This design was run with a modified .lib file in place of the original IHP SG13G2 PDK's. Gate delays, capacitances and power were changed (see the excerpt below), so these are not the results of the original IHP SG13G2. The PDK's .lef, .gds and wire RC files are unchanged.

## src/rtl/hba_servo.sv

```systemverilog
// HBA slave answering on slot PERIPH_ADDR: four RC-servo PWM outputs whose
// positions are shadowed once per frame, plus a maskable frame-start interrupt.
module hba_servo #(
  parameter int CLK_FREQUENCY     = 60_000_000,
  parameter int DBUS_WIDTH        = 8,
  parameter int PERIPH_ADDR_WIDTH = 4,
  parameter int REG_ADDR_WIDTH    = 8,
  parameter int ADDR_WIDTH        = PERIPH_ADDR_WIDTH + REG_ADDR_WIDTH,
  parameter int PERIPH_ADDR       = 6,
  parameter int FRAME_US          = 20000
) (
  input  logic                  hba_clk,
  input  logic                  hba_reset,
  input  logic                  hba_rnw,
  input  logic                  hba_select,
  input  logic [ADDR_WIDTH-1:0] hba_abus,
  input  logic [DBUS_WIDTH-1:0] hba_dbus,
  output logic [DBUS_WIDTH-1:0] hba_dbus_slave,
  output logic                  hba_xferack_slave,
  output logic                  slave_interrupt,
  output logic [3:0]            servo_pwm
);

  localparam int PRE_DIV = CLK_FREQUENCY / 1_000_000;
  localparam int PRE_W   = (PRE_DIV > 1) ? $clog2(PRE_DIV) : 1;
  localparam int US_W    = $clog2(FRAME_US);
  localparam int CMP_W   = (US_W > 12) ? US_W : 12;

  localparam logic [PRE_W-1:0]          PRE_LAST   = PRE_W'(PRE_DIV - 1);
  localparam logic [US_W-1:0]           US_LAST    = US_W'(FRAME_US - 1);
  localparam logic [REG_ADDR_WIDTH-1:0] REG_CTRL   = REG_ADDR_WIDTH'(0);
  localparam logic [REG_ADDR_WIDTH-1:0] REG_STATUS = REG_ADDR_WIDTH'(5);

  logic [PRE_W-1:0]             prescale;
  logic [US_W-1:0]              us_count;
  logic [4:0]                   ctrl, ctrl_nxt;
  logic [3:0][7:0]              pos, pos_nxt;
  logic [3:0][7:0]              shadow_pos;
  logic [3:0]                   shadow_en;
  logic                         frame_flag, flag_nxt;

  logic [PERIPH_ADDR_WIDTH-1:0] slot;
  logic [REG_ADDR_WIDTH-1:0]    reg_addr;
  logic                         hit, rd, wr, us_tick, frame_start;
  logic [DBUS_WIDTH-1:0]        rd_data;
  logic [3:0][7:0]              eff_pos;
  logic [3:0]                   eff_en;
  logic [3:0][11:0]             width_n;
  logic [3:0]                   pwm_nxt;

  always_comb begin
    slot        = hba_abus[ADDR_WIDTH-1:REG_ADDR_WIDTH];
    reg_addr    = hba_abus[REG_ADDR_WIDTH-1:0];
    hit         = hba_select && (slot == PERIPH_ADDR_WIDTH'(PERIPH_ADDR)) && !hba_xferack_slave;
    rd          = hit && hba_rnw;
    wr          = hit && !hba_rnw;
    us_tick     = (prescale == PRE_LAST);
    frame_start = (prescale == '0) && (us_count == '0);

    ctrl_nxt = ctrl;
    pos_nxt  = pos;
    rd_data  = '0;
    if (wr && reg_addr == REG_CTRL)
      ctrl_nxt = hba_dbus[4:0];
    if (reg_addr == REG_CTRL)
      rd_data = DBUS_WIDTH'({3'b000, ctrl});
    if (reg_addr == REG_STATUS)
      rd_data = DBUS_WIDTH'({7'b0000000, frame_flag});
    for (int unsigned i = 0; i < 4; i++) begin
      if (reg_addr == REG_ADDR_WIDTH'(i + 1)) begin
        rd_data = DBUS_WIDTH'(pos[i[1:0]]);
        if (wr)
          pos_nxt[i[1:0]] = hba_dbus[7:0];
      end
    end

    // A set on the frame-start cycle overrides a clearing STATUS read.
    flag_nxt = frame_flag;
    if (rd && reg_addr == REG_STATUS)
      flag_nxt = 1'b0;
    if (frame_start && ctrl[4])
      flag_nxt = 1'b1;

    // On the frame-start cycle the shadows are still being loaded, so the
    // live registers drive the first PWM sample of the new frame.
    for (int unsigned i = 0; i < 4; i++) begin
      eff_pos[i[1:0]] = frame_start ? pos[i[1:0]] : shadow_pos[i[1:0]];
      eff_en[i[1:0]]  = frame_start ? ctrl[i[1:0]] : shadow_en[i[1:0]];
      width_n[i[1:0]] = 12'd1000 + {2'b00, eff_pos[i[1:0]], 2'b00};
      pwm_nxt[i[1:0]] = eff_en[i[1:0]] && (CMP_W'(us_count) < CMP_W'(width_n[i[1:0]]));
    end
  end

  always_ff @(posedge hba_clk) begin
    if (hba_reset) begin
      prescale          <= '0;
      us_count          <= '0;
      ctrl              <= '0;
      pos               <= '0;
      shadow_pos        <= '0;
      shadow_en         <= '0;
      frame_flag        <= 1'b0;
      servo_pwm         <= '0;
      slave_interrupt   <= 1'b0;
      hba_xferack_slave <= 1'b0;
      hba_dbus_slave    <= '0;
    end else begin
      if (us_tick) begin
        prescale <= '0;
        us_count <= (us_count == US_LAST) ? '0 : us_count + 1'b1;
      end else begin
        prescale <= prescale + 1'b1;
      end
      if (frame_start) begin
        shadow_pos <= pos;
        shadow_en  <= ctrl[3:0];
      end
      ctrl              <= ctrl_nxt;
      pos               <= pos_nxt;
      frame_flag        <= flag_nxt;
      servo_pwm         <= pwm_nxt;
      slave_interrupt   <= flag_nxt & ctrl_nxt[4];
      hba_xferack_slave <= hit;
      hba_dbus_slave    <= rd ? rd_data : '0;
    end
  end

endmodule
```

## config.mk

```make
export PLATFORM = ihp-sg13g2
export DESIGN_NAME = hba_servo
export DESIGN_NICKNAME = d
export VERILOG_FILES = /design/src/rtl/hba_servo.sv
export SDC_FILE = /design/constraint.sdc
export NUM_CORES = 1
export LEC_CHECK = 0
export BUFFER_PORTS_ARGS = -buffer_cell sg13g2_buf_1
export CAP_MARGIN = 20
export CORE_ASPECT_RATIO = 1.1
export CORE_MARGIN = 20
export CORE_UTILIZATION = 42
export DETAILED_ROUTE_END_ITERATION = 8
export LIB_FILES = /design/modified/sg13g2_stdcell_typ_1p20V_25C.lib
export PLACE_DENSITY = 0.6
export RECOVER_POWER = 50
export SLEW_MARGIN = 10
export SYNTH_ARGS = -nofsm -noshare
export SYNTH_HDL_FRONTEND = slang
export SYNTH_SLANG_ARGS = --single-unit
```

## constraint.sdc

```tcl
create_clock -name hba_clk -period 1.6 [get_ports hba_clk]
set_clock_uncertainty 0.05 [all_clocks]
set_input_delay 0.4 -clock hba_clk [delete_from_list [all_inputs] [get_ports hba_clk]]
set_output_delay 0.4 -clock hba_clk [all_outputs]
set_load 0.03 [all_outputs]
```

## ihp-sg13g2_excerpts/config.mk

```make
# Excerpt of ihp-sg13g2/config.mk
# A value set with ?= is a default, which the design's own settings replace.
export DONT_USE_CELLS += \
sg13g2_lgcp_1 \
sg13g2_sighold \
sg13g2_slgcp_1 \
sg13g2_dfrbp_2
export CORE_MARGIN ?= 17.5
export PLACE_DENSITY ?= 0.65
export MIN_ROUTING_LAYER    ?= Metal2
export MAX_ROUTING_LAYER    ?= Metal5
```

## ihp-sg13g2_excerpts/tech.lef

```lef
# Excerpt of ihp-sg13g2/lef/sg13g2_tech.lef
LAYER Metal2
  TYPE ROUTING ;
  DIRECTION VERTICAL ;
  PITCH 0.48 ;
  WIDTH 0.20 ;
END Metal2
LAYER Metal3
  TYPE ROUTING ;
  DIRECTION HORIZONTAL ;
  PITCH 0.42 ;
  WIDTH 0.20 ;
END Metal3
LAYER Metal4
  TYPE ROUTING ;
  DIRECTION VERTICAL ;
  PITCH 0.48 ;
  WIDTH 0.20 ;
END Metal4
LAYER Metal5
  TYPE ROUTING ;
  DIRECTION HORIZONTAL ;
  PITCH 0.42 ;
  WIDTH 0.20 ;
END Metal5
# Excerpt of ihp-sg13g2/lef/sg13g2_stdcell.lef
SITE CoreSite
  CLASS CORE ;
  SIZE 0.48 BY 3.78 ;
END CoreSite
```

## ihp-sg13g2_excerpts/setRC.tcl

```tcl
# Excerpt of ihp-sg13g2/setRC.tcl
# Resistance in kohm and capacitance in pF, per um of wire. Final timing uses extracted values instead.
set_layer_rc -layer Metal2 -resistance 2.53519E-03 -capacitance 1.69121E-04
set_layer_rc -layer Metal3 -resistance 1.54329E-03 -capacitance 1.82832E-04
set_layer_rc -layer Metal4 -resistance 6.31424E-04 -capacitance 1.66454E-04
set_layer_rc -layer Metal5 -resistance 6.84051E-04 -capacitance 8.57431E-05
set_wire_rc -signal -resistance 2.07259E-03 -capacitance 1.73072E-04
set_wire_rc -clock -resistance 2.48603E-03 -capacitance 1.44812E-04
```

## ihp-sg13g2_excerpts/modified/cells.lib

```liberty
/* modified .lib: these are not the original PDK's values */
/* Excerpt of the modified library that the flow read. Cells: for some kinds of gate, the type with
   the most instances after synthesis (run 1). It also covers part of the worst setup path after
   synthesis (run 1). Delay tables are given for some arcs of that path, cut to the rows and columns
   near its slews and loads. The other tables are samples, cut to their first index points.
   Everything else is left out. */
/* /design/modified/sg13g2_stdcell_typ_1p20V_25C.lib (modified) */
library (sg13g2_stdcell_typ_1p20V_25C) {
  delay_model : table_lookup;
  capacitive_load_unit (1,pf);
  leakage_power_unit : "1pW";
  time_unit : "1ns";
  voltage_unit : "1V";
  nom_voltage : 1.2;
  power_lut_template (POWER_7x7ds1) {
    variable_1 : input_transition_time;
    variable_2 : total_output_net_capacitance;
  }
  lu_table_template (TIMING_DELAY_7x7ds1) {
    variable_1 : input_net_transition;
    variable_2 : total_output_net_capacitance;
  }
  power_lut_template (passive_POWER_7x1ds1) {
    variable_1 : input_transition_time;
  }
  cell (sg13g2_a21oi_1) {
    area : 9.072;
    cell_leakage_power : 137.372;
    pin (Y) {
      direction : "output";
      function : "!((A1*A2)+B1)";
      max_capacitance : 0.3;
      timing () {
        related_pin : "A2";
        timing_sense : negative_unate;
        timing_type : combinational;
        cell_fall (TIMING_DELAY_7x7ds1) {
          index_1 ("0.0186, 0.0966");
          index_2 ("0.001, 0.0234");
          values ( \
            "0.0371674, 0.117507", \
            "0.0616464, 0.149246" \
          );
        }
      }
      internal_power () {
        related_pin : "B1";
        rise_power (POWER_7x7ds1) {
          index_1 ("0.0186, 0.0966");
          index_2 ("0.001, 0.0234, 0.039");
          values ( \
            "0.0020284, 0.00243311, 0.00239577", \
            "0.00197463, 0.00220801, 0.00225145" \
          );
        }
      }
    }
    pin (A1) {
      direction : "input";
      capacitance : 0.00319476;
      rise_capacitance : 0.00316508;
      fall_capacitance : 0.00322444;
    }
    pin (A2) {
      direction : "input";
      capacitance : 0.00323246;
      rise_capacitance : 0.00328157;
      fall_capacitance : 0.00318335;
    }
    pin (B1) {
      direction : "input";
      capacitance : 0.00305099;
      rise_capacitance : 0.00312573;
      fall_capacitance : 0.00297626;
    }
  }
  cell (sg13g2_and2_1) {
    area : 9.072;
    cell_leakage_power : 114.216;
    pin (X) {
      direction : "output";
      function : "(A*B)";
      max_capacitance : 0.3;
      timing () {
        related_pin : "A";
        timing_sense : positive_unate;
        timing_type : combinational;
        cell_rise (TIMING_DELAY_7x7ds1) {
          index_1 ("0.174, 0.3294");
          index_2 ("0.001, 0.0234, 0.039");
          values ( \
            "0.0932966, 0.148352, 0.182557", \
            "0.116583, 0.173914, 0.207929" \
          );
        }
      }
    }
    pin (A) {
      direction : "input";
      capacitance : 0.00355958;
      rise_capacitance : 0.00356212;
      fall_capacitance : 0.00355704;
    }
    pin (B) {
      direction : "input";
      capacitance : 0.00355057;
      rise_capacitance : 0.0036253;
      fall_capacitance : 0.00347584;
    }
  }
  cell (sg13g2_buf_1) {
    area : 7.2576;
    cell_leakage_power : 134.587;
    pin (X) {
      direction : "output";
      function : "A";
      max_capacitance : 0.3;
      timing () {
        related_pin : "A";
        timing_sense : positive_unate;
        timing_type : combinational;
        cell_rise (TIMING_DELAY_7x7ds1) {
          index_1 ("0.0186, 0.0966");
          index_2 ("0.001, 0.0234, 0.039");
          values ( \
            "0.0437368, 0.101477, 0.139824", \
            "0.0730174, 0.131321, 0.16973" \
          );
        }
      }
    }
    pin (A) {
      direction : "input";
      capacitance : 0.00255763;
      rise_capacitance : 0.00259078;
      fall_capacitance : 0.00252448;
    }
  }
  cell (sg13g2_dfrbpq_1) {
    area : 48.9888;
    cell_leakage_power : 663.671;
    pin (Q) {
      direction : "output";
      function : "IQ";
      max_capacitance : 0.3;
      timing () {
        related_pin : "CLK";
        timing_sense : non_unate;
        timing_type : rising_edge;
        cell_rise (TIMING_DELAY_7x7ds1) {
          index_1 ("0.0186, 0.0966, 0.174");
          index_2 ("0.001, 0.0234");
          values ( \
            "0.0984766, 0.13958", \
            "0.122146, 0.163612", \
            "0.138318, 0.179707" \
          );
        }
      }
    }
    pin (CLK) {
      direction : "input";
      capacitance : 0.00371137;
      rise_capacitance : 0.00397893;
      fall_capacitance : 0.00339922;
      internal_power () {
        rise_power (passive_POWER_7x1ds1) {
          index_1 ("0.0186, 0.0966");
          values ( \
            "0.010384, 0.0100209" \
          );
        }
      }
    }
    pin (D) {
      direction : "input";
      capacitance : 0.00190229;
      rise_capacitance : 0.00188877;
      fall_capacitance : 0.00191582;
    }
    pin (RESET_B) {
      direction : "input";
      capacitance : 0.00681612;
      rise_capacitance : 0.00682943;
      fall_capacitance : 0.00680503;
    }
    ff (IQ,IQN) {
      clear : "RESET_B'";
      clocked_on : "CLK";
      next_state : "D";
    }
  }
  cell (sg13g2_inv_1) {
    area : 5.4432;
    cell_leakage_power : 49.7725;
    pin (Y) {
      direction : "output";
      function : "!(A)";
      max_capacitance : 0.3;
      timing () {
        related_pin : "A";
        timing_sense : negative_unate;
        timing_type : combinational;
        cell_rise (TIMING_DELAY_7x7ds1) {
          index_1 ("0.0186, 0.0966");
          index_2 ("0.001, 0.0234");
          values ( \
            "0.0133671, 0.055183", \
            "0.0258917, 0.0827964" \
          );
        }
      }
    }
    pin (A) {
      direction : "input";
      capacitance : 0.00326889;
      rise_capacitance : 0.00332789;
      fall_capacitance : 0.00320991;
    }
  }
  cell (sg13g2_mux2_1) {
    area : 18.144;
    cell_leakage_power : 182.291;
    pin (X) {
      direction : "output";
      function : "(!S*A0)+(S*A1)";
      max_capacitance : 0.3;
      timing () {
        related_pin : "A0";
        timing_sense : positive_unate;
        timing_type : combinational;
        cell_rise (TIMING_DELAY_7x7ds1) {
          index_1 ("0.0186, 0.0966, 0.174");
          index_2 ("0.001, 0.0234, 0.039");
          values ( \
            "0.0637652, 0.120764, 0.156591", \
            "0.0924288, 0.149696, 0.185601", \
            "0.111934, 0.169922, 0.205943" \
          );
        }
      }
    }
    pin (A0) {
      direction : "input";
      capacitance : 0.00300299;
      rise_capacitance : 0.00304885;
      fall_capacitance : 0.00295713;
    }
    pin (A1) {
      direction : "input";
      capacitance : 0.00311538;
      rise_capacitance : 0.00316105;
      fall_capacitance : 0.00306971;
    }
    pin (S) {
      direction : "input";
      capacitance : 0.00545433;
      rise_capacitance : 0.00550432;
      fall_capacitance : 0.00540435;
    }
  }
  cell (sg13g2_nand2_1) {
    area : 7.2576;
    cell_leakage_power : 57.6844;
    pin (Y) {
      direction : "output";
      function : "!(A*B)";
      max_capacitance : 0.3;
      internal_power () {
        related_pin : "B";
        rise_power (POWER_7x7ds1) {
          index_1 ("0.0186, 0.0966, 0.174");
          index_2 ("0.001, 0.0234");
          values ( \
            "0.00210997, 0.00226955", \
            "0.00194495, 0.00212231", \
            "0.00207079, 0.0020556" \
          );
        }
      }
    }
    pin (A) {
      direction : "input";
      capacitance : 0.00303023;
      rise_capacitance : 0.00307402;
      fall_capacitance : 0.00298643;
    }
    pin (B) {
      direction : "input";
      capacitance : 0.00312703;
      rise_capacitance : 0.00325083;
      fall_capacitance : 0.00300321;
    }
  }
  cell (sg13g2_nand2b_1) {
    area : 9.072;
    pin (Y) {
      direction : "output";
      function : "!(!A_N*B)";
      max_capacitance : 0.3;
      timing () {
        related_pin : "A_N";
        timing_sense : positive_unate;
        timing_type : combinational;
        cell_rise (TIMING_DELAY_7x7ds1) {
          index_1 ("0.0966, 0.174, 0.3294");
          index_2 ("0.001, 0.0234, 0.039");
          values ( \
            "0.0563911, 0.0999801, 0.128827", \
            "0.0702735, 0.114261, 0.143063", \
            "0.0898346, 0.135301, 0.164044" \
          );
        }
      }
      timing () {
        related_pin : "B";
        timing_sense : negative_unate;
        timing_type : combinational;
        cell_fall (TIMING_DELAY_7x7ds1) {
          index_1 ("0.0186, 0.0966");
          index_2 ("0.001, 0.0234");
          values ( \
            "0.0249846, 0.087454", \
            "0.0403716, 0.110858" \
          );
        }
      }
    }
    pin (A_N) {
      direction : "input";
      capacitance : 0.00235429;
      rise_capacitance : 0.00238571;
      fall_capacitance : 0.00232287;
    }
    pin (B) {
      direction : "input";
      capacitance : 0.00317664;
      rise_capacitance : 0.0033009;
      fall_capacitance : 0.00305239;
    }
  }
  cell (sg13g2_nor2_1) {
    area : 7.2576;
    cell_leakage_power : 52.2418;
    pin (Y) {
      direction : "output";
      function : "!(A+B)";
      max_capacitance : 0.3;
    }
    pin (A) {
      direction : "input";
      capacitance : 0.00364882;
      rise_capacitance : 0.00361462;
      fall_capacitance : 0.00368302;
    }
    pin (B) {
      direction : "input";
      capacitance : 0.00350287;
      rise_capacitance : 0.00359132;
      fall_capacitance : 0.00341441;
    }
  }
  cell (sg13g2_nor3_1) {
    area : 9.072;
    pin (Y) {
      direction : "output";
      function : "!(A+B+C)";
      max_capacitance : 0.3;
      timing () {
        related_pin : "C";
        timing_sense : negative_unate;
        timing_type : combinational;
        cell_rise (TIMING_DELAY_7x7ds1) {
          index_1 ("0.0186, 0.0966, 0.174");
          index_2 ("0.001, 0.0234, 0.039, 0.0648");
          values ( \
            "0.0346311, 0.161219, 0.247286, 0.389389", \
            "0.0503546, 0.179752, 0.266156, 0.408649", \
            "0.0607306, 0.198858, 0.285065, 0.427699" \
          );
        }
      }
    }
    pin (A) {
      direction : "input";
      capacitance : 0.00361318;
      rise_capacitance : 0.00356416;
      fall_capacitance : 0.00366218;
    }
    pin (B) {
      direction : "input";
      capacitance : 0.00362671;
      rise_capacitance : 0.00361518;
      fall_capacitance : 0.00363826;
    }
    pin (C) {
      direction : "input";
      capacitance : 0.00347851;
      rise_capacitance : 0.00357142;
      fall_capacitance : 0.00338561;
    }
  }
  cell (sg13g2_nor4_1) {
    area : 10.8864;
    pin (Y) {
      direction : "output";
      function : "!(A+B+C+D)";
      max_capacitance : 0.3;
      timing () {
        related_pin : "A";
        timing_sense : negative_unate;
        timing_type : combinational;
        cell_rise (TIMING_DELAY_7x7ds1) {
          index_1 ("0.0186, 0.0966");
          index_2 ("0.001, 0.0234");
          values ( \
            "0.0729981, 0.241039", \
            "0.0889314, 0.257464" \
          );
        }
      }
    }
    pin (A) {
      direction : "input";
      capacitance : 0.0035841;
      rise_capacitance : 0.00354288;
      fall_capacitance : 0.00362531;
    }
    pin (B) {
      direction : "input";
      capacitance : 0.0036036;
      rise_capacitance : 0.00359264;
      fall_capacitance : 0.00361454;
    }
    pin (C) {
      direction : "input";
      capacitance : 0.0035668;
      rise_capacitance : 0.0035834;
      fall_capacitance : 0.00355018;
    }
    pin (D) {
      direction : "input";
      capacitance : 0.00339911;
      rise_capacitance : 0.00350935;
      fall_capacitance : 0.00328888;
    }
  }
  cell (sg13g2_o21ai_1) {
    area : 9.072;
    cell_leakage_power : 107.644;
    pin (Y) {
      direction : "output";
      function : "!((A1+A2)*B1)";
      max_capacitance : 0.3;
      timing () {
        related_pin : "A1";
        timing_sense : negative_unate;
        timing_type : combinational;
        cell_rise (TIMING_DELAY_7x7ds1) {
          index_1 ("0.0186, 0.0966");
          index_2 ("0.001, 0.0234");
          values ( \
            "0.0601573, 0.201264", \
            "0.0858135, 0.230429" \
          );
        }
      }
    }
    pin (A1) {
      direction : "input";
      capacitance : 0.00370871;
      rise_capacitance : 0.0038106;
      fall_capacitance : 0.00360681;
    }
    pin (A2) {
      direction : "input";
      capacitance : 0.00367466;
      rise_capacitance : 0.00388029;
      fall_capacitance : 0.00346903;
    }
    pin (B1) {
      direction : "input";
      capacitance : 0.00353059;
      rise_capacitance : 0.00362958;
      fall_capacitance : 0.0034316;
    }
  }
  cell (sg13g2_or3_1) {
    area : 12.7008;
    cell_leakage_power : 134.115;
    pin (X) {
      direction : "output";
      function : "(A+B+C)";
      max_capacitance : 0.3;
      timing () {
        related_pin : "A";
        timing_sense : positive_unate;
        timing_type : combinational;
        cell_rise (TIMING_DELAY_7x7ds1) {
          index_1 ("0.0186, 0.0966, 0.174");
          index_2 ("0.001, 0.0234");
          values ( \
            "0.0664931, 0.136163", \
            "0.108605, 0.178681", \
            "0.137236, 0.208437" \
          );
        }
      }
    }
    pin (A) {
      direction : "input";
      capacitance : 0.00236075;
      rise_capacitance : 0.00237038;
      fall_capacitance : 0.00235113;
    }
    pin (B) {
      direction : "input";
      capacitance : 0.00230014;
      rise_capacitance : 0.00233359;
      fall_capacitance : 0.0022667;
    }
    pin (C) {
      direction : "input";
      capacitance : 0.0021868;
      rise_capacitance : 0.00227444;
      fall_capacitance : 0.00209917;
    }
  }
  cell (sg13g2_tiehi) {
    area : 7.2576;
    cell_leakage_power : 58.6468;
    pin (L_HI) {
      direction : "output";
      function : "1";
    }
  }
  cell (sg13g2_xnor2_1) {
    area : 14.5152;
    cell_leakage_power : 229.825;
    pin (Y) {
      direction : "output";
      function : "!(A^B)";
      max_capacitance : 0.3;
      timing () {
        related_pin : "A";
        timing_sense : non_unate;
        timing_type : combinational;
        cell_rise (TIMING_DELAY_7x7ds1) {
          index_1 ("0.0186, 0.0966");
          index_2 ("0.001, 0.0234");
          values ( \
            "0.0402531, 0.137947", \
            "0.060634, 0.161751" \
          );
        }
      }
    }
    pin (A) {
      direction : "input";
      capacitance : 0.00573423;
      rise_capacitance : 0.00576808;
      fall_capacitance : 0.00570037;
    }
    pin (B) {
      direction : "input";
      capacitance : 0.00519008;
      rise_capacitance : 0.0052118;
      fall_capacitance : 0.00516835;
    }
  }
}
```

Results with the modified .lib:
# Use of the excerpt's cells after synthesis (run 1)
[synth_cell_usage]
columns = ["cell", "count", "area_um2"]
rows = [
  ["nand2_1", 120, 870.9],
  ["dfrbpq_1", 109, 5339.8],
  ["a21oi_1", 103, 934.4],
  ["nor2_1", 60, 435.5],
  ["buf_1", 46, 333.8],
  ["o21ai_1", 40, 362.9],
  ["nand2b_1", 35, 317.5],
  ["nor3_1", 35, 317.5],
  ["and2_1", 30, 272.2],
  ["inv_1", 29, 157.9],
  ["xnor2_1", 22, 319.3],
  ["mux2_1", 21, 381.0],
  ["nor4_1", 16, 174.2],
  ["or3_1", 5, 63.5],
  ["tiehi", 1, 7.3],
  ["types not in the excerpt (18)", 148, 1784.5],
  ["total", 820, 12072.1],
]

# Slew, load and delay along the worst setup path after synthesis (run 1)
# No wires, ideal clock.
[synth_launch]
kind = "input to register"
port_arrival_ns = 0.4000
[synth_path_arcs]
columns = ["cell", "arc", "edge_in_out", "input_transition_ns", "load_cap_pF", "cell_delay_ns"]
rows = [
  ["nor4_1", "A -> Y", "fall -> rise", 0.0000, 0.0033, 0.0864],
  ["nand2b_1", "B -> Y", "rise -> fall", 0.0742, 0.0175, 0.0861],
  ["nor3_1", "C -> Y", "fall -> rise", 0.0759, 0.0332, 0.2293],
  ["and2_1", "A -> X", "rise -> rise", 0.2786, 0.0026, 0.1130],
  ["buf_1", "A -> X", "rise -> rise", 0.0269, 0.0169, 0.0879],
  ["buf_1", "A -> X", "rise -> rise", 0.0686, 0.0308, 0.1388],
  ["nand2b_1", "A_N -> Y", "rise -> rise", 0.1176, 0.0033, 0.0646],
  ["a21oi_1", "A2 -> Y", "rise -> fall", 0.0222, 0.0019, 0.0416],
]
[synth_capture]
t_arrival_ns = 1.2478
required_time_ns = 1.4718
setup_slack_ns = 0.2240

Results with the modified .lib:
==> flow_summary_export.csv, run 1 <==
group,metric,value,unit
timing,slew_headroom,87.07,%
setup_path,r2r-end,"servo_pwm[3]",
grt,gr-max-usage-layer,"Metal2",
route,vias_per_cell,6.019,
die,die_area,43920,µm²
setup_path,worst_r2r_path_depth,11,
clock_network,clk_pin_slew,0.03,ns
cells_and_area,num-nets-final,1023,
grt,grt_pass1_wl,39960,µm
route,vias,6019,
yosys,yosys_warnings,1,
status,status,"finished, violations left",
timing,fin_ws,0.09037,ns
setup_path,cpPeakStageDelay,0.22,ns
route,wirelength,25740,µm
die,rows,46,
place,globalplace.congestion,0.5255,
die,fp.dieW,201.7,µm
timing,timing_hold_violations_final,0,
route,ant_nets,0,
setup_path,crit_fanout,8,
pwr,p_leak,958.1,nW
timing,drv_fanout,1,
grt,grt_use_metal2,20.32,%
clock_network,clock-sinks,109,
grt,grt_overflow,0,
yosys,yosysSeqAreaShare,44.23,%
setup_path,cp-end-kind,"flip-flop",
hold_path,hold_depth,2,
timing,finalSetupTns,0,ns
status,failed_checks,"max-fanout violations",
clock_network,cts-root-buf,"buf_8",
place,place_ws,0.05362,ns
setup_path,cpMostUsedCell,"a21oi_1",
job,max_cap_violations,0,
grt,metal3_usage,12.43,%
yosys,yosysUniqueCellTypes,33,
route,drtIter0Drc,297,
setup_path,crit_chain,"or4_1, buf_1, nor2_1, buf_4, a21oi_1, nor4_1, a221oi_1, a221oi_1, a21oi_1, a21oi_1, o21ai_1",
clock_network,cts_tree,"done",
yosys,syn_area,12070,µm²
route,drcViolationCount,0,
grt,track_usage,7.961,%
grt,grt_util_metal4,0,%
die,start_util,43.05,%
yosys,synth.avg_cell_area,14.72,µm²
grt,grt_max_degree,17,
setup_path,worstPathArrival,1.67,ns
cells_and_area,diodes,0,
cells_and_area,nFillCells,1660,
timing,tightestPinTransition,0.3241,ns
yosys,synthCells,820,
die,n_tap_cell,0,
setup_path,start_kind,"flip-flop",
setup_path,reg2reg_slack,0.09,ns
setup_path,cpMaxStageDelayCell,"or4_1",
die,ios,38,
route,wl_per_cell,25.74,µm
route,first_pass_iters,4,
timing,setup_viol,0,
die,core_region_area,28040,µm²
clock_network,numCtsBuffers,17,
timing,fmax,0.6624,GHz
setup_path,crit_required,1.76,ns
place,io_buffers,37,
hold_path,holdPathEnd,"shadow_pos[16]",
pwr,p_per_area,446.5,nW/µm²
grt,grt_antenna_before_repair,0,
hold_path,hp-start,"shadow_pos[16]",
timing,rsz0062_at_grt,"no",
clock_network,clkLatencyLatePin,0.28,ns
clock_network,cts_htree_levels,4,
timing,fin_crit,1.510,ns
cells_and_area,syn_to_final_growth,16.13,%
cells_and_area,layout-drive-gt1-share,4.300,%
yosys,synth_flop_cell,"dfrbpq_1",
timing,hold-worst-slack,0.1491,ns
setup_path,critPathKind,"reg -> reg",
setup_path,regToRegStartpoint,"prescale[3]",
grt,grt_pass1_vias,5961,
hold_path,hold_class,"reg -> reg",
timing,timing.final.crit_share,94.35,%
pwr,peakVddDrop,9.988,mV
die,die_y,217.8,µm
timing,final_max_slew_viol_count,0,
yosys,synth_seq_cells,109,
place,hpwl,19920,µm
clock_network,clk_path_buf_depth,2,
## repair_timing
action                                  in CTS  in global routing
gates resized for setup                      0                 13
endpoints found under the setup margin       0                  4
hold buffers                                 0                  0
setup buffers                                0                  9
## through the flow
stage / util [%] / cells / instance area, µm² / power (mW)
2_1_floorplan: - / 928 / 12860 / 3.783
3_3_place_gp: 46.67 / 971 / 13090 / 3.883
3_5_place_dp: 46.67 / 971 / 13090 / 3.883
4_1_cts: 49.50 / 991 / 13880 / 6.293
5_1_grt: 49.99 / 1000 / 14020 / 6.459
6_report: 49.99 / 1000 / 14020 / 6.260
## layer usage
metal	vias up	routed length (µm)
Metal1	3149	-
Metal3	132	11240
Metal5	-	0
Metal4	0	711
Metal2	2738	13780
## cell usage in the layout, fill, tap and decap left out, drive strengths merged, types with 4 or more instances in the layout
cell type and instances:
xor2 12, nand3 16, nor3 37, and4 5, mux2 21, nand2 120, nor2b 20, and3 6
o21ai 40, or3 5, nor2 60, a221oi 14, or2 4, nand2b 35, buf 137, nor4 17
dfrbpq 109, and2 30, nand4 14, a22oi 23, tiehi 109, inv 29, xnor2 22, a21o 6
a21oi 103
## logic make-up (layout without fill, tap and decap cells)
group / after synthesis / in the layout / share of synthesized area, %
and+or+nand+nor: 375 / 375 / 26.93
AOI/OAI and AO/OA: 186 / 186 / 15.13
DFF: 109 / 109 / 44.23
muxes: 21 / 21 / 3.156
other: 1 / 109 / 0.06012
buffers and inverters: 94 / 166 / 6.403
xor gates and xnor gates: 34 / 34 / 4.088
## cells in the mapped netlist (4+ instances only)
cell type	instances	share of area, %
xnor2_1	22	2.6
o21ai_1	40	3.0
nor2b_1	20	1.5
and4_1	5	0.60
dfrbpq_1	109	44
or2_1	4	0.30
inv_1	29	1.3
mux2_1	21	3.2
nand3_1	16	1.2
nand2b_1	35	2.6
a21oi_1	103	7.7
nor2_1	60	3.6
buf_2	8	0.60
buf_1	46	2.8
buf_4	8	0.96
or3_1	5	0.53
and2_1	30	2.3
nor4_1	16	1.4
a221oi_1	14	1.7
a22oi_1	23	2.1
nor3_1	35	2.6
nand4_1	14	1.3
nand2_1	120	7.2
and3_1	6	0.63
a21o_1	6	0.63
xor2_1	12	1.4
## state kept, by name, summed over array words and instances, names as in the netlist
signal             flops
shadow_en              4
hba_dbus_slave         8
frame_flag             1
slave_interrupt        1
ctrl                   5
us_count              15
pos                   32
shadow_pos            32
hba_xferack_slave      1
servo_pwm              4
prescale               6
## report_power, final
group	internal [mW]	switching [mW]	total (mW)
Clock	1.46	0.930	2.39
Sequential	3.48	0.00528	3.48
Combinational	0.124	0.269	0.392
## layout make-up
class	instances	area, µm²	area share (%)
multi-input combinational	616	6004	42.82
sequential	109	5342	38.10
timing repair buffer	117	932.6	6.652
clock buffer	20	792.9	5.655
tie	109	791.1	5.643
inverter	29	157.9	1.126
## worst max path at each step
stage | start | to
floorplan | hba_abus[6] | pos[4]
CTS | us_count[12] | servo_pwm[0]
finish | prescale[3] | servo_pwm[3]
detailed placement | us_count[12] | servo_pwm[0]
global route | prescale[3] | servo_pwm[1]
global placement | us_count[0] | servo_pwm[0]
## critical path: cells and delay by family, from the launching register on
family          cells  cell delay [ns]
buf+inv             2             0.22
simple gates        3             0.44
compound gates      6             0.61
flops               1             0.12
Note: power is estimated with default switching activity, not from simulation.
==> run 2, diff against run 1 <==
--- a/config.mk
+++ b/config.mk
@@ -10,6 +10,7 @@
 export CORE_ASPECT_RATIO = 1.1
 export CORE_MARGIN = 20
 export CORE_UTILIZATION = 42
+export CTS_BUF_LIST = sg13g2_buf_8 sg13g2_buf_16
 export DETAILED_ROUTE_END_ITERATION = 8
 export LIB_FILES = /design/modified/sg13g2_stdcell_typ_1p20V_25C.lib
 export PLACE_DENSITY = 0.6
Results with the modified .lib:
==> run 2 against run 1 <==
The flow still finishes with violations (max-fanout violations). Total power fell by 1.0%. Sequential share of layout area increased by 0.089 points. Hold slack about the same. Die area stayed put. Global-route usage about the same. Cell area down 0.23%. Critical path type unchanged. Largest cell class unchanged.
==> flow_summary_export.csv, run 2 (synthesized netlist as in run 1, its figures left out) <==
group,metric,value,unit
status,status,"finished, violations left",
status,failed_checks,"max-fanout violations",
setup_path,worstPathArrival,1.67,ns
die,start_util,43.05,%
grt,grt_overflow,0,
cells_and_area,num-nets-final,1023,
grt,grt_antenna_before_repair,0,
route,vias_per_cell,6.006,
timing,timing_hold_violations_final,0,
die,die_area,43920,µm²
clock_network,clock-sinks,109,
timing,fmax,0.6611,GHz
timing,fin_crit,1.513,ns
timing,drv_fanout,1,
route,first_pass_iters,4,
route,drcViolationCount,0,
setup_path,r2r-end,"servo_pwm[3]",
grt,grt_pass1_wl,39950,µm
place,io_buffers,37,
timing,rsz0062_at_grt,"no",
die,ios,38,
cells_and_area,layout.cells.non_filler,1000,
cells_and_area,multi_input_area,6006,µm²
setup_path,crit_fanout,8,
hold_path,hold_depth,2,
cells_and_area,layout-drive-gt1-share,3.800,%
timing,slew_headroom,86.89,%
cells_and_area,diodes,0,
setup_path,crit_required,1.76,ns
timing,setup_viol,0,
route,ant_nets,0,
setup_path,cp-end-kind,"flip-flop",
job,max_cap_violations,0,
pwr,p_leak,958.2,nW
place,place_inst,971,
pwr,p_total,6.195,mW
setup_path,reg2reg_slack,0.09,ns
grt,grt_pass1_vias,5964,
timing,tightestPinTransition,0.3288,ns
clock_network,cts_tree,"done",
grt,track_usage,7.952,%
clock_network,numCtsBuffers,17,
timing,finalSetupTns,0,ns
clock_network,hold_buffers,0,
cells_and_area,nFillCells,1664,
timing,final_max_slew_viol_count,0,
pwr,peakVddDrop,8.564,mV
clock_network,clkLatencyLatePin,0.28,ns
die,die_y,217.8,µm
hold_path,hold_class,"reg -> reg",
clock_network,clk_path_buf_depth,2,
grt,grt_max_degree,17,
cells_and_area,final_area,13990,µm²
route,vias,6006,
clock_network,cts-root-buf,"buf_8",
cells_and_area,syn_to_final_growth,15.86,%
clock_network,clk_pin_slew,0.03,ns
die,n_tap_cell,0,
place,globalplace.congestion,0.5255,
route,wl_per_cell,25.75,µm
cells_and_area,regArea,5342,µm²
hold_path,holdPathEnd,"shadow_pos[16]",
route,wirelength,25750,µm
setup_path,regToRegStartpoint,"prescale[3]",
clock_network,cts_htree_levels,4,
place,dpl_cell_area,13090,µm²
cells_and_area,layout_commonest_cell,"nand2_1",
setup_path,critPathKind,"reg -> reg",
route,drtIter0Drc,338,
timing,timing.final.crit_share,94.54,%
die,core_region_area,28040,µm²
die,fp.dieW,201.7,µm
cells_and_area,mostFrequentLayoutCells,"nand2_1, tiehi, dfrbpq_1",
setup_path,worst_r2r_path_depth,11,
place,hpwl,19920,µm
pwr,p_per_area,442.9,nW/µm²
setup_path,start_kind,"flip-flop",
hold_path,hp-start,"shadow_pos[16]",
cells_and_area,reg_top3,"pos (32), shadow_pos (32), us_count (15)",
die,rows,46,
[run 2: worst max path at each step]
stage | start | to | slack [ns] | cells past startpoint
2_1_floorplan | hba_abus[6] | pos[4] | 0.22 | 8
3_3_place_gp | us_count[0] | servo_pwm[0] | 0.1 | 10
3_5_place_dp | us_count[12] | servo_pwm[0] | 0.05 | 10
4_1_cts | us_count[12] | servo_pwm[0] | 0.04 | 10
5_1_grt | prescale[3] | servo_pwm[1] | 0.008 | 11
6_report | prescale[3] | servo_pwm[3] | 0.09 | 11
[run 2: where the power goes]
group	total [mW]	internal, mW	switching, mW
clock network	2.32	1.40	0.926
logic	0.390	0.121	0.268
registers	3.48	3.48	0.00527
total	6.20	4.99	1.20
[run 2: final cells by class]
type	count	share of cell area [%]
clock buffers	17	5.357
clock inverters	3	0.1167
inverters	29	1.129
multi-input cells	616	42.94
flip-flops and latches	109	38.19
tie cells	109	5.656
repair buffers	117	6.616
[run 2: timing repair]
item                       4_1_cts  5_1_grt
gates resized for setup          0       11
setup endpoints to repair        0        4
setup buffers                    0        9
[run 2: routing by layer]
metal,routed length (µm),track usage [%],up-vias
Metal2,13870,20.28,2732
Metal5,0,0,-
Metal4,640,0,0
Metal3,11230,12.43,124
Metal1,-,-,3150
[run 2: critical path: stages, from the launching register on]
cell	delay, ns
dfrbpq_2	0.12
or4_1	0.22
buf_1	0.09
nor2_1	0.08
buf_4	0.13
a21oi_1	0.08
nor4_1	0.14
a221oi_1	0.10
a221oi_1	0.22
a21oi_1	0.10
a21oi_1	0.07
o21ai_1	0.05
[run 2: metrics by stage]
| stage | worst slack [ns] | utilization [%] | hold WS [ns] |
|---|---|---|---|
| floorplan | 0.2240 | - | 0.1330 |
| global placement | 0.09538 | 46.67 | 0.1442 |
| detailed placement | 0.05362 | 46.67 | 0.1470 |
| CTS | 0.04048 | 49.40 | 0.1519 |
| global route | 0.008450 | 49.88 | 0.1647 |
| finish | 0.08732 | 49.88 | 0.1491 |
==> run 3, diff against run 2 <==
--- a/config.mk
+++ b/config.mk
@@ -7,15 +7,18 @@
 export LEC_CHECK = 0
 export BUFFER_PORTS_ARGS = -buffer_cell sg13g2_buf_1
 export CAP_MARGIN = 20
+export CELL_PAD_IN_SITES_DETAIL_PLACEMENT = 0
+export CELL_PAD_IN_SITES_GLOBAL_PLACEMENT = 1
 export CORE_ASPECT_RATIO = 1.1
 export CORE_MARGIN = 20
 export CORE_UTILIZATION = 42
 export CTS_BUF_LIST = sg13g2_buf_8 sg13g2_buf_16
 export DETAILED_ROUTE_END_ITERATION = 8
 export LIB_FILES = /design/modified/sg13g2_stdcell_typ_1p20V_25C.lib
-export PLACE_DENSITY = 0.6
+export PLACE_DENSITY = 0.73
 export RECOVER_POWER = 50
 export SLEW_MARGIN = 10
 export SYNTH_ARGS = -nofsm -noshare
 export SYNTH_HDL_FRONTEND = slang
 export SYNTH_SLANG_ARGS = --single-unit
+export TNS_END_PERCENT = 20
Results with the modified .lib:
==> run 3 against run 2 <==
The flow still finishes with violations (max-fanout violations). Maximum frequency down 0.51%. Clock-buffer cell count unchanged. Sequential cell count did not move. Sequential share of layout area rose by 0.40 points. Cell count down 1.0%. Total power decreased by 0.13%. Critical path depth decreased by 1. Largest power group unchanged. Global-route usage grew 0.48 points. Hold slack better by 0.0057 ns. Cell area shrank 1.1%.
==> flow_summary_export.csv, run 3 (synthesized netlist as in run 1, its figures left out) <==
group,metric,value,unit
status,status,"finished, violations left",
status,failed_checks,"max-fanout violations",
route,ant_nets,0,
grt,metal3_usage,12.54,%
timing,drv_fanout,1,
grt,grt_pass1_wl,42050,µm
timing,timing_hold_violations_final,0,
cells_and_area,diodes,0,
timing,tightestPinTransition,0.3424,ns
route,wirelength,27510,µm
die,ios,38,
place,io_buffers,37,
pwr,p_per_area,447.2,nW/µm²
clock_network,cts_tree,"done",
setup_path,crit_fanout,7,
cells_and_area,num-nets-final,1013,
die,start_util,43.05,%
timing,timing.final.crit_share,95.02,%
route,metal2Wirelength,14210,µm
timing,final_max_slew_viol_count,0,
route,drtIter0Drc,347,
die,fp.dieW,201.7,µm
place,place_ws,0.01666,ns
grt,grt_antenna_before_repair,0,
pwr,peakVddDrop,10.56,mV
setup_path,worstPathArrival,1.68,ns
timing,setup_viol,0,
setup_path,critPathKind,"reg -> reg",
grt,grt_overflow,0,
cells_and_area,layout_commonest_cell,"nand2_1",
clock_network,clkLatencyLatePin,0.29,ns
route,drcViolationCount,0,
timing,fmax,0.6577,GHz
timing,rsz0062_at_grt,"yes",
cells_and_area,nFillCells,1677,
cells_and_area,mostFrequentLayoutCells,"nand2_1, dfrbpq_1, tiehi",
die,die_y,217.8,µm
cells_and_area,layout-drive-gt1-share,3.535,%
die,core_region_area,28040,µm²
pwr,p_leak,963.9,nW
clock_network,hold_buffers,0,
route,first_pass_iters,5,
setup_path,crit_required,1.76,ns
place,globalplace.congestion,0.5211,
grt,grt_pass1_vias,6087,
setup_path,start_kind,"flip-flop",
timing,slew_headroom,86.35,%
die,n_tap_cell,0,
clock_network,cts_htree_levels,4,
die,die_area,43920,µm²
cells_and_area,syn_to_final_growth,14.61,%
route,route.metal3.wl,11360,µm
setup_path,cpMaxStageDelayCell,"a221oi_1",
clock_network,numCtsBuffers,17,
setup_path,cp-end-kind,"flip-flop",
clock_network,cts-root-buf,"buf_8",
grt,grt_util_metal4,0.6949,%
grt,gr-max-usage-layer,"Metal2",
job,max_cap_violations,0,
route,vias_per_cell,6.216,
clock_network,clk_pin_slew,0.03,ns
clock_network,clock-sinks,109,
route,vias,6154,
grt,track_usage,8.437,%
grt,grt_use_metal2,21.67,%
cells_and_area,final_area,13840,µm²
hold_path,hold_class,"reg -> reg",
grt,grt_max_degree,17,
die,rows,46,
clock_network,clk_path_buf_depth,2,
timing,fin_ws,0.07963,ns
place,hpwl,21600,µm
route,metal4_length,1825,µm
timing,fin_crit,1.520,ns
setup_path,cpMostUsedCell,"a221oi_1",
setup_path,cpPeakStageDelay,0.22,ns
place,dpl_cell_area,13040,µm²
setup_path,crit_chain,"nor4_1, and4_1, nand2_1, buf_1, a221oi_1, a221oi_1, a221oi_1, a21oi_1, a21oi_1, o21ai_1",
cells_and_area,reg_top3,"pos (32), shadow_pos (32), us_count (15)",
route,wl_per_cell,27.79,µm
==> run 3: timing repair <==
action | CTS | global route
setup buffers | 0 | 2
hold endpoints to repair | 0 | 0
gates resized for setup | 0 | 7
setup endpoints to repair | 0 | 4
==> run 3: layer usage <==
metal	vias up	share of wire (%)
Metal5	-	0.44
Metal4	7	6.6
Metal3	245	41
Metal2	2767	52
Metal1	3135	-
==> run 3: final timing paths <==
check,from,end,slack [ns],cells after the start
setup / recovery,prescale[0],servo_pwm[3],0.08,10
hold / removal,shadow_pos[0],shadow_pos[0],0.15,2
setup reg to reg,prescale[0],servo_pwm[3],0.08,10
hold reg to reg,shadow_pos[0],shadow_pos[0],0.15,2
==> run 3: final cells by class <==
type                            instances  area, µm²  share of cell area [%]
Tie cell                              109      791.1                   5.717
Inverter                               29      157.9                   1.141
Multi-Input combinational cell        616       5968                   43.13
Clock inverter                          3      16.33                  0.1180
Timing Repair Buffer                  107      814.7                   5.888
Sequential cell                       109       5340                   38.59
Clock buffer                           17      749.3                   5.416
==> run 3: through the flow <==
stage,instances,power (mW),hold WS (ns),utilization [%],setup TNS (ns)
after floorplan,928,3.783,0.1330,-,0
after global placement,968,3.866,0.1470,46.50,0
after detailed placement,968,3.872,0.1512,46.50,0
after CTS,988,6.219,0.1562,49.23,0
after global routing,990,6.372,0.1737,49.34,-0.01897
final,990,6.187,0.1548,49.34,0
==> run 3: worst max-delay path: cells and delay by family, from the launching register on <==
kind,cells,cell delay (ns)
DFF,1,0.15
buffers and inverters,1,0.11
AOI/OAI and AO/OA,6,0.72
and+or+nand+nor,3,0.42
==> run 3: power breakdown <==
| group | internal (mW) | switching (mW) |
|---|---|---|
| Clock | 1.40 | 0.934 |
| Combinational | 0.108 | 0.263 |
| Sequential | 3.48 | 0.00711 |
